## config.mk

```make
export PLATFORM = asap7
export DESIGN_NAME = hazard_forward_ctrl_flat
export DESIGN_NICKNAME = d
export VERILOG_FILES = /design/src/rtl/hazard_pkg.sv /design/src/rtl/hazard_forward_ctrl_if.sv /design/src/rtl/hazard_forward_ctrl_reg_scoreboard.sv /design/src/rtl/hazard_forward_ctrl.sv /design/src/flat_wrapper.sv
export SDC_FILE = /design/constraint.sdc
export NUM_CORES = 1
export LEC_CHECK = 0
export BUFFER_PORTS_ARGS = -buffer_cell BUFx2_ASAP7_75t_R
export CORE_ASPECT_RATIO = 0.7
export CORE_MARGIN = 1
export CORE_UTILIZATION = 53
export CORNER = TC
export CTS_CLUSTER_DIAMETER = 25
export DETAILED_ROUTE_END_ITERATION = 10
export PLACE_DENSITY = 0.87
export SKIP_LAST_GASP = 1
export SLEW_MARGIN = 20
export SYNTH_ARGS = -nofsm -noshare
export SYNTH_HDL_FRONTEND = slang
export SYNTH_SLANG_ARGS = --single-unit
```

## constraint.sdc

```tcl
# times in ps, capacitances in fF
create_clock -name clk -period 410 [get_ports clk]
set_clock_uncertainty 20 [all_clocks]
set_input_delay 41 -clock clk [delete_from_list [all_inputs] [get_ports clk]]
set_output_delay 41 -clock clk [all_outputs]
set_load 2 [all_outputs]
```

## src/rtl/hazard_pkg.sv

```systemverilog
// Shared definitions for the hazard/forwarding controller slice.
//   FWD_RF     : forward-select value meaning "read the register file"
//   REG_ADDR_W : default register address width
//   sel_width  : width of one forward select for a given stage count
package hazard_pkg;

    localparam int unsigned REG_ADDR_W = 5;
    localparam int unsigned FWD_RF     = 0;

    function automatic int unsigned sel_width(input int unsigned numStg);
        return $clog2(numStg + 1);
    endfunction

endpackage

```

## src/rtl/hazard_forward_ctrl_if.sv

```systemverilog
// Pipeline-side bundle of the hazard/forwarding controller.
//   master : pipeline control (drives ID/EX/stage/LL fields, reads results)
//   slave  : controller (reads control fields, drives fwd_sel/stall/stall_cnt)
interface hazard_forward_ctrl_if #(
    parameter int unsigned REG_ADDR_W = 5,
    parameter int unsigned NUM_SRC    = 2,
    parameter int unsigned NUM_STG    = 2,
    parameter int unsigned SEL_W      = 2,
    parameter int unsigned CNT_W      = 16
);
    logic                          id_valid;
    logic [NUM_SRC*REG_ADDR_W-1:0] id_src;
    logic [NUM_SRC-1:0]            id_src_used;
    logic                          id_ll;
    logic [REG_ADDR_W-1:0]         id_rd;
    logic [NUM_SRC*REG_ADDR_W-1:0] ex_src;
    logic                          ex_is_load;
    logic [REG_ADDR_W-1:0]         ex_rd;
    logic [NUM_STG-1:0]            stg_regwrite;
    logic [NUM_STG*REG_ADDR_W-1:0] stg_rd;
    logic                          ll_done;
    logic [REG_ADDR_W-1:0]         ll_rd;
    logic [NUM_SRC*SEL_W-1:0]      fwd_sel;
    logic                          stall;
    logic [CNT_W-1:0]              stall_cnt;

    modport master (
        output id_valid, id_src, id_src_used, id_ll, id_rd,
        output ex_src, ex_is_load, ex_rd,
        output stg_regwrite, stg_rd, ll_done, ll_rd,
        input  fwd_sel, stall, stall_cnt
    );

    modport slave (
        input  id_valid, id_src, id_src_used, id_ll, id_rd,
        input  ex_src, ex_is_load, ex_rd,
        input  stg_regwrite, stg_rd, ll_done, ll_rd,
        output fwd_sel, stall, stall_cnt
    );
endinterface

```

## src/rtl/hazard_forward_ctrl_reg_scoreboard.sv

```systemverilog
// Register scoreboard: one pending bit per architectural register.
//   clk, reset     : clock, async active-high reset (clears all pending bits)
//   setEn/setRd    : mark register pending at next edge (wins over clear)
//   clrEn/clrRd    : clear register at next edge; also bypasses lookups now
//   lookupSrc/Used : per-operand source registers and read flags
//   wawRd          : destination register checked for a pending write
//   srcPending     : per-operand "used and still pending"
//   wawPending     : wawRd still pending
module reg_scoreboard import hazard_pkg::*; #(
    parameter int unsigned REG_ADDR_W = hazard_pkg::REG_ADDR_W,
    parameter int unsigned NUM_SRC    = 2
) (
    input  logic                          clk,
    input  logic                          reset,
    input  logic                          setEn,
    input  logic [REG_ADDR_W-1:0]         setRd,
    input  logic                          clrEn,
    input  logic [REG_ADDR_W-1:0]         clrRd,
    input  logic [NUM_SRC*REG_ADDR_W-1:0] lookupSrc,
    input  logic [NUM_SRC-1:0]            lookupUsed,
    input  logic [REG_ADDR_W-1:0]         wawRd,
    output logic [NUM_SRC-1:0]            srcPending,
    output logic                          wawPending
);
    localparam int unsigned NUM_REG = 1 << REG_ADDR_W;

    logic [NUM_REG-1:0] pending;
    logic [NUM_REG-1:0] pendVisible;

    always_ff @(posedge clk or posedge reset) begin
        if (reset) begin
            pending <= '0;
        end else begin
            if (clrEn) pending[clrRd] <= 1'b0;
            // Later assignment: an issue to the same register overrides completion.
            if (setEn) pending[setRd] <= 1'b1;
            pending[0] <= 1'b0;
        end
    end

    // A write-back presented this cycle already satisfies its consumers.
    always_comb begin
        pendVisible = pending;
        if (clrEn) pendVisible[clrRd] = 1'b0;
    end

    always_comb begin
        srcPending = '0;
        for (int unsigned i = 0; i < NUM_SRC; i++) begin
            srcPending[i] = lookupUsed[i] & pendVisible[lookupSrc[i*REG_ADDR_W +: REG_ADDR_W]];
        end
        wawPending = pendVisible[wawRd];
    end

endmodule

```

## src/rtl/hazard_forward_ctrl.sv

```systemverilog
// Hazard and forwarding controller beside the ID/EX pipeline register.
//   clk   : clock
//   reset : async active-high reset
//   bus   : control fields in (ID, EX, forwarding stages, LL write-back),
//           fwd_sel / stall / stall_cnt out
// fwd_sel and stall are purely combinational; stall_cnt saturates.
module hazard_forward_ctrl import hazard_pkg::*; #(
    parameter int unsigned REG_ADDR_W = hazard_pkg::REG_ADDR_W,
    parameter int unsigned NUM_SRC    = 2,
    parameter int unsigned NUM_STG    = 2,
    parameter int unsigned SEL_W      = sel_width(NUM_STG),
    parameter int unsigned CNT_W      = 16
) (
    input  logic                clk,
    input  logic                reset,
    hazard_forward_ctrl_if.slave bus
);
    logic [NUM_SRC*SEL_W-1:0] fwdSel;
    logic                     loadUse;
    logic                     sbHazard;
    logic                     stallInt;
    logic                     issue;
    logic [NUM_SRC-1:0]       srcPending;
    logic                     wawPending;
    logic [CNT_W-1:0]         stallCnt;

    // Scan oldest to youngest so the youngest matching stage is assigned last.
    always_comb begin
        fwdSel = '0;
        for (int unsigned i = 0; i < NUM_SRC; i++) begin
            fwdSel[i*SEL_W +: SEL_W] = SEL_W'(FWD_RF);
            for (int unsigned j = 0; j < NUM_STG; j++) begin
                if (bus.stg_regwrite[NUM_STG-1-j] &&
                    bus.stg_rd[(NUM_STG-1-j)*REG_ADDR_W +: REG_ADDR_W] != '0 &&
                    bus.stg_rd[(NUM_STG-1-j)*REG_ADDR_W +: REG_ADDR_W] ==
                        bus.ex_src[i*REG_ADDR_W +: REG_ADDR_W]) begin
                    fwdSel[i*SEL_W +: SEL_W] = SEL_W'(NUM_STG - j);
                end
            end
        end
    end

    always_comb begin
        loadUse = 1'b0;
        for (int unsigned i = 0; i < NUM_SRC; i++) begin
            if (bus.id_src_used[i] && bus.id_src[i*REG_ADDR_W +: REG_ADDR_W] == bus.ex_rd) begin
                loadUse = 1'b1;
            end
        end
        loadUse = loadUse & bus.id_valid & bus.ex_is_load & (bus.ex_rd != '0);
    end

    reg_scoreboard #(
        .REG_ADDR_W (REG_ADDR_W),
        .NUM_SRC    (NUM_SRC)
    ) uScoreboard (
        .clk        (clk),
        .reset      (reset),
        .setEn      (issue),
        .setRd      (bus.id_rd),
        .clrEn      (bus.ll_done),
        .clrRd      (bus.ll_rd),
        .lookupSrc  (bus.id_src),
        .lookupUsed (bus.id_src_used),
        .wawRd      (bus.id_rd),
        .srcPending (srcPending),
        .wawPending (wawPending)
    );

    assign sbHazard = bus.id_valid & ((|srcPending) | (bus.id_ll & wawPending));
    assign stallInt = loadUse | sbHazard;
    assign issue    = bus.id_valid & ~stallInt & bus.id_ll & (bus.id_rd != '0);

    always_ff @(posedge clk or posedge reset) begin
        if (reset) begin
            stallCnt <= '0;
        end else if (stallInt && stallCnt != '1) begin
            stallCnt <= stallCnt + 1'b1;
        end
    end

    assign bus.fwd_sel   = fwdSel;
    assign bus.stall     = stallInt;
    assign bus.stall_cnt = stallCnt;

endmodule

```

## src/flat_wrapper.sv

```systemverilog
// flat-port wrapper written by rule: the top's interface ports become plain ports
module hazard_forward_ctrl_flat import hazard_pkg::*;
#(
    parameter int unsigned REG_ADDR_W = hazard_pkg::REG_ADDR_W,
    parameter int unsigned NUM_SRC    = 2,
    parameter int unsigned NUM_STG    = 2,
    parameter int unsigned SEL_W      = sel_width(NUM_STG),
    parameter int unsigned CNT_W      = 16
)
  (clk, reset, bus_id_valid, bus_id_src, bus_id_src_used, bus_id_ll, bus_id_rd, bus_ex_src, bus_ex_is_load, bus_ex_rd, bus_stg_regwrite, bus_stg_rd, bus_ll_done, bus_ll_rd, bus_fwd_sel, bus_stall, bus_stall_cnt);
  hazard_forward_ctrl_if #(.REG_ADDR_W(REG_ADDR_W), .NUM_SRC(NUM_SRC), .NUM_STG(NUM_STG), .SEL_W(SEL_W), .CNT_W(CNT_W)) bus_i ();
  input  logic clk;
  input  logic reset;
  input wire logic [$bits(bus_i.id_valid)-1:0] bus_id_valid;
  input wire logic [$bits(bus_i.id_src)-1:0] bus_id_src;
  input wire logic [$bits(bus_i.id_src_used)-1:0] bus_id_src_used;
  input wire logic [$bits(bus_i.id_ll)-1:0] bus_id_ll;
  input wire logic [$bits(bus_i.id_rd)-1:0] bus_id_rd;
  input wire logic [$bits(bus_i.ex_src)-1:0] bus_ex_src;
  input wire logic [$bits(bus_i.ex_is_load)-1:0] bus_ex_is_load;
  input wire logic [$bits(bus_i.ex_rd)-1:0] bus_ex_rd;
  input wire logic [$bits(bus_i.stg_regwrite)-1:0] bus_stg_regwrite;
  input wire logic [$bits(bus_i.stg_rd)-1:0] bus_stg_rd;
  input wire logic [$bits(bus_i.ll_done)-1:0] bus_ll_done;
  input wire logic [$bits(bus_i.ll_rd)-1:0] bus_ll_rd;
  output wire logic [$bits(bus_i.fwd_sel)-1:0] bus_fwd_sel;
  output wire logic [$bits(bus_i.stall)-1:0] bus_stall;
  output wire logic [$bits(bus_i.stall_cnt)-1:0] bus_stall_cnt;
  assign bus_i.id_valid = bus_id_valid;
  assign bus_i.id_src = bus_id_src;
  assign bus_i.id_src_used = bus_id_src_used;
  assign bus_i.id_ll = bus_id_ll;
  assign bus_i.id_rd = bus_id_rd;
  assign bus_i.ex_src = bus_ex_src;
  assign bus_i.ex_is_load = bus_ex_is_load;
  assign bus_i.ex_rd = bus_ex_rd;
  assign bus_i.stg_regwrite = bus_stg_regwrite;
  assign bus_i.stg_rd = bus_stg_rd;
  assign bus_i.ll_done = bus_ll_done;
  assign bus_i.ll_rd = bus_ll_rd;
  assign bus_fwd_sel = bus_i.fwd_sel;
  assign bus_stall = bus_i.stall;
  assign bus_stall_cnt = bus_i.stall_cnt;
  hazard_forward_ctrl #(.REG_ADDR_W(REG_ADDR_W), .NUM_SRC(NUM_SRC), .NUM_STG(NUM_STG), .SEL_W(SEL_W), .CNT_W(CNT_W)) u_core (.clk(clk), .reset(reset), .bus(bus_i));
endmodule
```

==> out/metrics.csv, run 1 <==
metric,value,unit
outcome,"finished, violations left",
violations,setup timing,
post-route-util,0.6894,
viasPerCell,8.230,
syn-cell-area,64.39,um^2
cp_slowest_cell,DFFASRHQNx1,
grt_first_pass_wirelength,2.785,mm
drc,0,
rows,33,
antenna_cells,0,
slew_viol_final,0,
drive_gt1_frac,0.4038,
cts.clk_slew.worst_paths,29,ps
fin_area,80.60,um^2
syn2layout_area_growth,25.18,%
drv_cap,0,
vias,6230,
critPathCaptureType,primary output,
die_w,15.17,um
setup_viol,15,
r2r-start,u_core.uScoreboard.pending[7]$_DFF_PP0_,
holdBufCountCts,0,
cts_tree,done,
fin_crit_sh,1.067,
grt_pass1_vias,5567,
rsz0062_at_grt,true,
hold_slack,4.793,ps
m4_usage,0.06901,
dr.pass1.iters,4,
cts_max_level,2,
ff2ff_setup_slack,-17,ps
ant_nets,0,
stdcell_count,757,
synthFlopType,DFFASRHQNx1,
worstMarginPinSlew,212.9,ps
ys_seq_elements,47,
grt_remaining_overflow,0,
busiest_layer,M2,
fin_tns_setup,-86.37,ps
synthCells,507,
cp_common_cell,OA31x2,
fin_crit,437.6,ps
hold_viol_final,0,
use_m2,0.2855,
grt_max_degree,48,
cts_root_buf,BUFx4,
core-area,116.9,um^2
first_iter_violations,173,
powerDensity,6729,nW/um^2
cts_buffers,5,
peakVddDrop,2247,uV
fin_nets,745,
crit_arrival,377,ps
track_usage,0.1300,
die_y,11.22,um
crit_family,compound AO/OA/AOI/OAI gates,
clock_sink_count,47,
syn_area_per_cell,0.1270,um^2
hpwl,1.499,mm
placed_area,78.47,um^2
yosys_warnings,1,
dp_cells,739,
place_congestion,0.7205,
die_area,170.3,um^2
synth.distinct_cells,38,
io_pins,76,
m3_usage,0.2493,
worst-setup-path-type,flop to primary output,
routed_wl,1.916,mm
synth-seq-area-share,0.2767,
reg2reg_depth,13,
async_flop_share,1.000,
slowest_delay,59,ps
cp_max_fo,3,
min_path_type,input pin to async pin,
max_freq,2285,MHz
cp_cell_sequence,"INVx1, OA31x2, BUFx3, AO21x1, OR3x1, AO32x1, OA31x2, OA31x2, OR2x2, BUFx3",
critPathLaunchType,flop,
insertion_delay,60,ps
numPortBuffers,75,
cts_max_path_buffers,2,
timing.final.ws_setup,-27.55,ps
worstReg2RegEnd,u_core.bus.stall_cnt[1]$_DFFE_PP0P_,
layout_commonest_cell,BUFx2,
required,349,ps
path_buf_inv,3,
relSlewSlack,0.3346,
wl_per_cell,2.531,um
final_cell_mix,"74 x BUFx2, 71 x INVx1, 71 x BUFx3, 47 x DFFASRHQNx1, 47 x TIEHIx1",
p_leak,61.81,nW
start_util,0.5507,
==> worst reg2reg max path: cells and delay by family (launching register included) <==
family                 cells  stage delay, ps
AND/OR/NAND/NOR            1              28
flip-flops                 1              59
XOR/XNOR                   1              31
buffers and inverters      5              94
AO/OA/AOI/OAI              6             180
==> metrics by stage <==
step                      setup WS [ps]  total power [mW]
after floorplan                  -3.014            0.3623
after global placement           -42.78            0.4452
after detailed placement         -47.11            0.4517
after CTS                        -22.55            0.5315
after global routing             -31.67            0.5568
final                            -27.55            0.5423
==> sequential cells by signal, indices dropped and copies added, names as in the netlist <==
| register | cells |
|---|---|
| u_core.uScoreboard.pending | 31 |
| u_core.bus.stall_cnt | 16 |
==> kinds of logic (layout without fill, tap and decap cells) <==
kind of cell | Yosys count | after routing | synth area share
AOI/OAI and AO/OA | 113 | 113 | 0.2194
and+or+nand+nor | 202 | 202 | 0.3100
DFF | 47 | 47 | 0.2767
xor gates and xnor gates | 43 | 43 | 0.1091
other | 1 | 47 | 0.0006793
buffers and inverters | 101 | 239 | 0.08401
==> power breakdown <==
group,internal (mW),switching [mW]
logic,0.138,0.137
clock network,0.0331,0.0475
registers,0.160,0.0263
total,0.331,0.211
==> synth_stat cells, types with 2 or more instances <==
| cell | n | area, um^2 |
|---|---|---|
| INVx1 | 74 | 3.237 |
| DFFASRHQNx1 | 47 | 17.82 |
| AND3x1 | 43 | 3.762 |
| XNOR2x2 | 34 | 5.453 |
| AO32x1 | 29 | 3.383 |
| AND2x2 | 28 | 2.449 |
| OR4x1 | 24 | 2.449 |
| NOR2x1 | 22 | 1.925 |
| AO21x1 | 21 | 1.837 |
| BUFx2 | 21 | 1.531 |
| OR3x1 | 21 | 1.837 |
| AND4x1 | 20 | 2.041 |
| OA211x2 | 15 | 1.750 |
| NAND2x1 | 14 | 1.225 |
| OR5x1 | 13 | 1.516 |
| AO221x1 | 9 | 1.312 |
| OA21x2 | 9 | 0.9185 |
| XNOR2x1 | 9 | 1.575 |
| AOI21x1 | 8 | 0.9331 |
| AO22x1 | 6 | 0.7873 |
| OA31x2 | 6 | 1.312 |
| AND5x1 | 5 | 0.5832 |
| BUFx3 | 4 | 0.3499 |
| OR2x2 | 4 | 0.3499 |
| AND5x2 | 3 | 0.8748 |
| AO31x2 | 2 | 0.4666 |
| AOI211x1 | 2 | 0.3499 |
| AOI221x1 | 2 | 0.4082 |
| BUFx6f | 2 | 0.2916 |
| NAND3x1 | 2 | 0.3208 |
==> metal layers <==
layer  part of all wire  wire length, um
M2                 0.29              548
M3                 0.46              874
M4                 0.20              375
M5                0.049               93
M6                0.013               24
M7                    0                0
==> final cells by class <==
| type | count | area [um^2] |
|---|---|---|
| clock buffers | 6 | 0.6853 |
| clock inverters | 2 | 0.1895 |
| fillers | 521 | 36.32 |
| inverters | 74 | 3.281 |
| multi-input cells | 358 | 41.29 |
| flip-flops and latches | 47 | 17.82 |
| well taps | 66 | 1.925 |
| tie cells | 47 | 2.056 |
| repair buffers | 157 | 13.36 |
==> how the worst max path moves through the flow <==
| stage | startpoint | endpoint | slack [ps] | cells after the start |
|---|---|---|---|---|
| after floorplan | u_core.bus.stall_cnt[1]$_DFFE_PP0P_ | u_core.bus.stall_cnt[1]$_DFFE_PP0P_ | -3 | 9 |
| after global placement | bus_ll_done | bus_stall | -43 | 10 |
| after detailed placement | bus_ll_done | bus_stall | -47 | 10 |
| after CTS | u_core.uScoreboard.pending[7]$_DFF_PP0_ | bus_stall | -23 | 10 |
| after global routing | u_core.uScoreboard.pending[29]$_DFF_PP0_ | bus_stall | -32 | 10 |
| final | u_core.uScoreboard.pending[7]$_DFF_PP0_ | bus_stall | -28 | 10 |
==> repair_timing <==
action | 4_1_cts | 5_1_grt
pin swaps | 6 | 12
cloned | 0 | 1
setup buffers | 4 | 5
gates resized for setup | 1 | 11
endpoints found under the hold margin | 0 | 0
setup endpoints to repair | 1 | 15
Power figures use the tool's default switching activity.
==> run 2, diff against run 1 <==
--- a/config.mk
+++ b/config.mk
@@ -13,6 +13,7 @@
 export CTS_CLUSTER_DIAMETER = 25
 export DETAILED_ROUTE_END_ITERATION = 10
 export PLACE_DENSITY = 0.87
+export SETUP_SLACK_MARGIN = 30.0
 export SKIP_LAST_GASP = 1
 export SLEW_MARGIN = 20
 export SYNTH_ARGS = -nofsm -noshare
==> run 2 against run 1 <==
The run ends with hold timing, setup timing unresolved. Global-route usage rose by 0.21 points. Design area rose by 2.6%. Critical path type unchanged. Combinational power rose by 3%. Highest routed layer unchanged.
==> out/metrics.csv, run 2 (synthesized netlist as in run 1, its figures left out) <==
metric,value,unit
dp_cells,751,
p_leak,65.70,nW
layout_commonest_cell,BUFx3,
hold_viol_final,3,
ant_nets,0,
max_freq,2363,MHz
cp_slowest_cell,DFFASRHQNx1,
slew_viol_final,0,
grt_first_pass_wirelength,2.844,mm
violations,"hold timing, setup timing",
cp_common_cell,OA31x2,
place_congestion,0.6643,
largest_reg_flops,31,
cp_cell_sequence,"INVx1, OA31x2, AO32x1, OR4x1, AND3x1, OA33x2, OA31x2, OR2x2, BUFx3",
stdcell_count,773,
relSlewSlack,0.2772,
crit_arrival,362,ps
m2_length,560,um
grt_max_degree,48,
timing.final.ws_setup,-13.27,ps
slowest_delay,58,ps
peakVddDrop,2067,uV
powerDensity,6833,nW/um^2
cts_root_buf,BUFx4,
fill_cells,551,
wl_m3,822,um
viasPerCell,8.072,
largest-register,u_core.uScoreboard.pending,
cts_max_level,2,
dr_wl_m4,382,um
critPathCaptureType,primary output,
vias,6240,
antenna_cells,0,
final_cell_mix,"83 x BUFx3, 74 x BUFx2, 70 x INVx1, 47 x DFFASRHQNx1, 47 x TIEHIx1",
drc,0,
io_pins,76,
required,349,ps
drive_gt1_frac,0.4257,
crit_start,u_core.uScoreboard.pending[7]$_DFF_PP0_,
insertion_delay,59,ps
cts.clk_slew.worst_paths,28,ps
worstMarginPinSlew,231.3,ps
track_usage,0.1320,
core-area,116.9,um^2
cts_tree,done,
fin_crit,423.3,ps
fin_tns_setup,-13.27,ps
die_area,170.3,um^2
dp_slack,-40.12,ps
fin_crit_sh,1.032,
setup_viol,1,
start_util,0.5507,
hold_slack,-2.376,ps
hpwl,1.477,mm
numPortBuffers,75,
cp_max_fo,3,
wl_per_cell,2.410,um
worst-setup-path-type,flop to primary output,
critPathLaunchType,flop,
die_w,15.17,um
rows,33,
grt_remaining_overflow,0,
dr.pass1.iters,4,
cts_buffers,5,
grt_pass1_vias,5567,
drv_cap,0,
fin_nets,761,
crit_family,compound AO/OA/AOI/OAI gates,
ff2ff_setup_slack,0.7,ps
syn2layout_area_growth,28.47,%
die_y,11.22,um
rsz0062_at_grt,true,
clock_sink_count,47,
post-route-util,0.7074,
r2r-start,u_core.uScoreboard.pending[7]$_DFF_PP0_,
outcome,"finished, violations left",
routed_wl,1.863,mm
holdBufCountCts,0,
first_iter_violations,162,
cts_max_path_buffers,2,
power,0.5652,mW
path_buf_inv,2,
min_path_type,input pin to async pin,
run 2: cell count changes in the layout (fill, tap and decap cells not counted), sizes merged:
cell	delta
BUF	+18
INV	-2
run 2: worst register-to-register path: stages (launching register included):
cell and delay, ps:
DFFASRHQNx1 58, INVx1 11, OA31x2 31, BUFx3 21, AO21x1 21, OR3x1 27
AO32x1 33, OA31x2 28, BUFx3 20, BUFx6f 18, NOR3x2 23, AND5x2 53
AO32x1 33
run 2: per-stage QoR:
step | area (um^2) | hold WS [ps]
floorplan | 66.88 | 37.06
global placement | 80.00 | 39.14
detailed placement | 80.00 | 39.85
CTS | 82.23 | 7.755
global route | 82.71 | 10.36
finish | 82.71 | -2.376
run 2: power by group:
group          switching, mW  internal [mW]  leakage [nW]  total (mW)
clock                 0.0438         0.0527          1.52      0.0965
combinational          0.138          0.143          56.4       0.282
sequential            0.0264          0.160          7.79       0.187
total                  0.209          0.357          65.7       0.565
run 2: worst paths after layout:
path | endpoint | depth (start not counted)
worst max-delay path | bus_stall | 9
worst min-delay path | u_core.uScoreboard.pending[24]$_DFF_PP0_ | 2
worst max register to register | u_core.uScoreboard.pending[27]$_DFF_PP0_ | 12
worst min register to register | u_core.bus.stall_cnt[12]$_DFFE_PP0P_ | 1
max in group asynchronous | u_core.uScoreboard.pending[9]$_DFF_PP0_ | 2
min in group clk | u_core.uScoreboard.pending[5]$_DFF_PP0_ | 3
run 2: area by class of cell:
type	count	area [um^2]	area share
Sequential cell	47	17.82	0.2154
Tap cell	66	1.925	0.02327
Timing Repair Buffer	173	14.99	0.1812
Clock buffer	8	1.123	0.01357
Multi-Input combinational cell	358	41.51	0.5019
Inverter	74	3.295	0.03984
Tie cell	47	2.056	0.02485
run 2: layer usage:
layer  GRT usage  part of all wire
M2        0.3061              0.30
M3        0.2499              0.44
M4       0.06273              0.21
M5       0.02888             0.043
M6             0            0.0086
M7             0                 0
run 2: timing repair:
action,CTS,global route
pin swaps,27,11
resized for setup,6,6
cloned,1,0
setup endpoints to repair,30,45
setup buffers,9,4
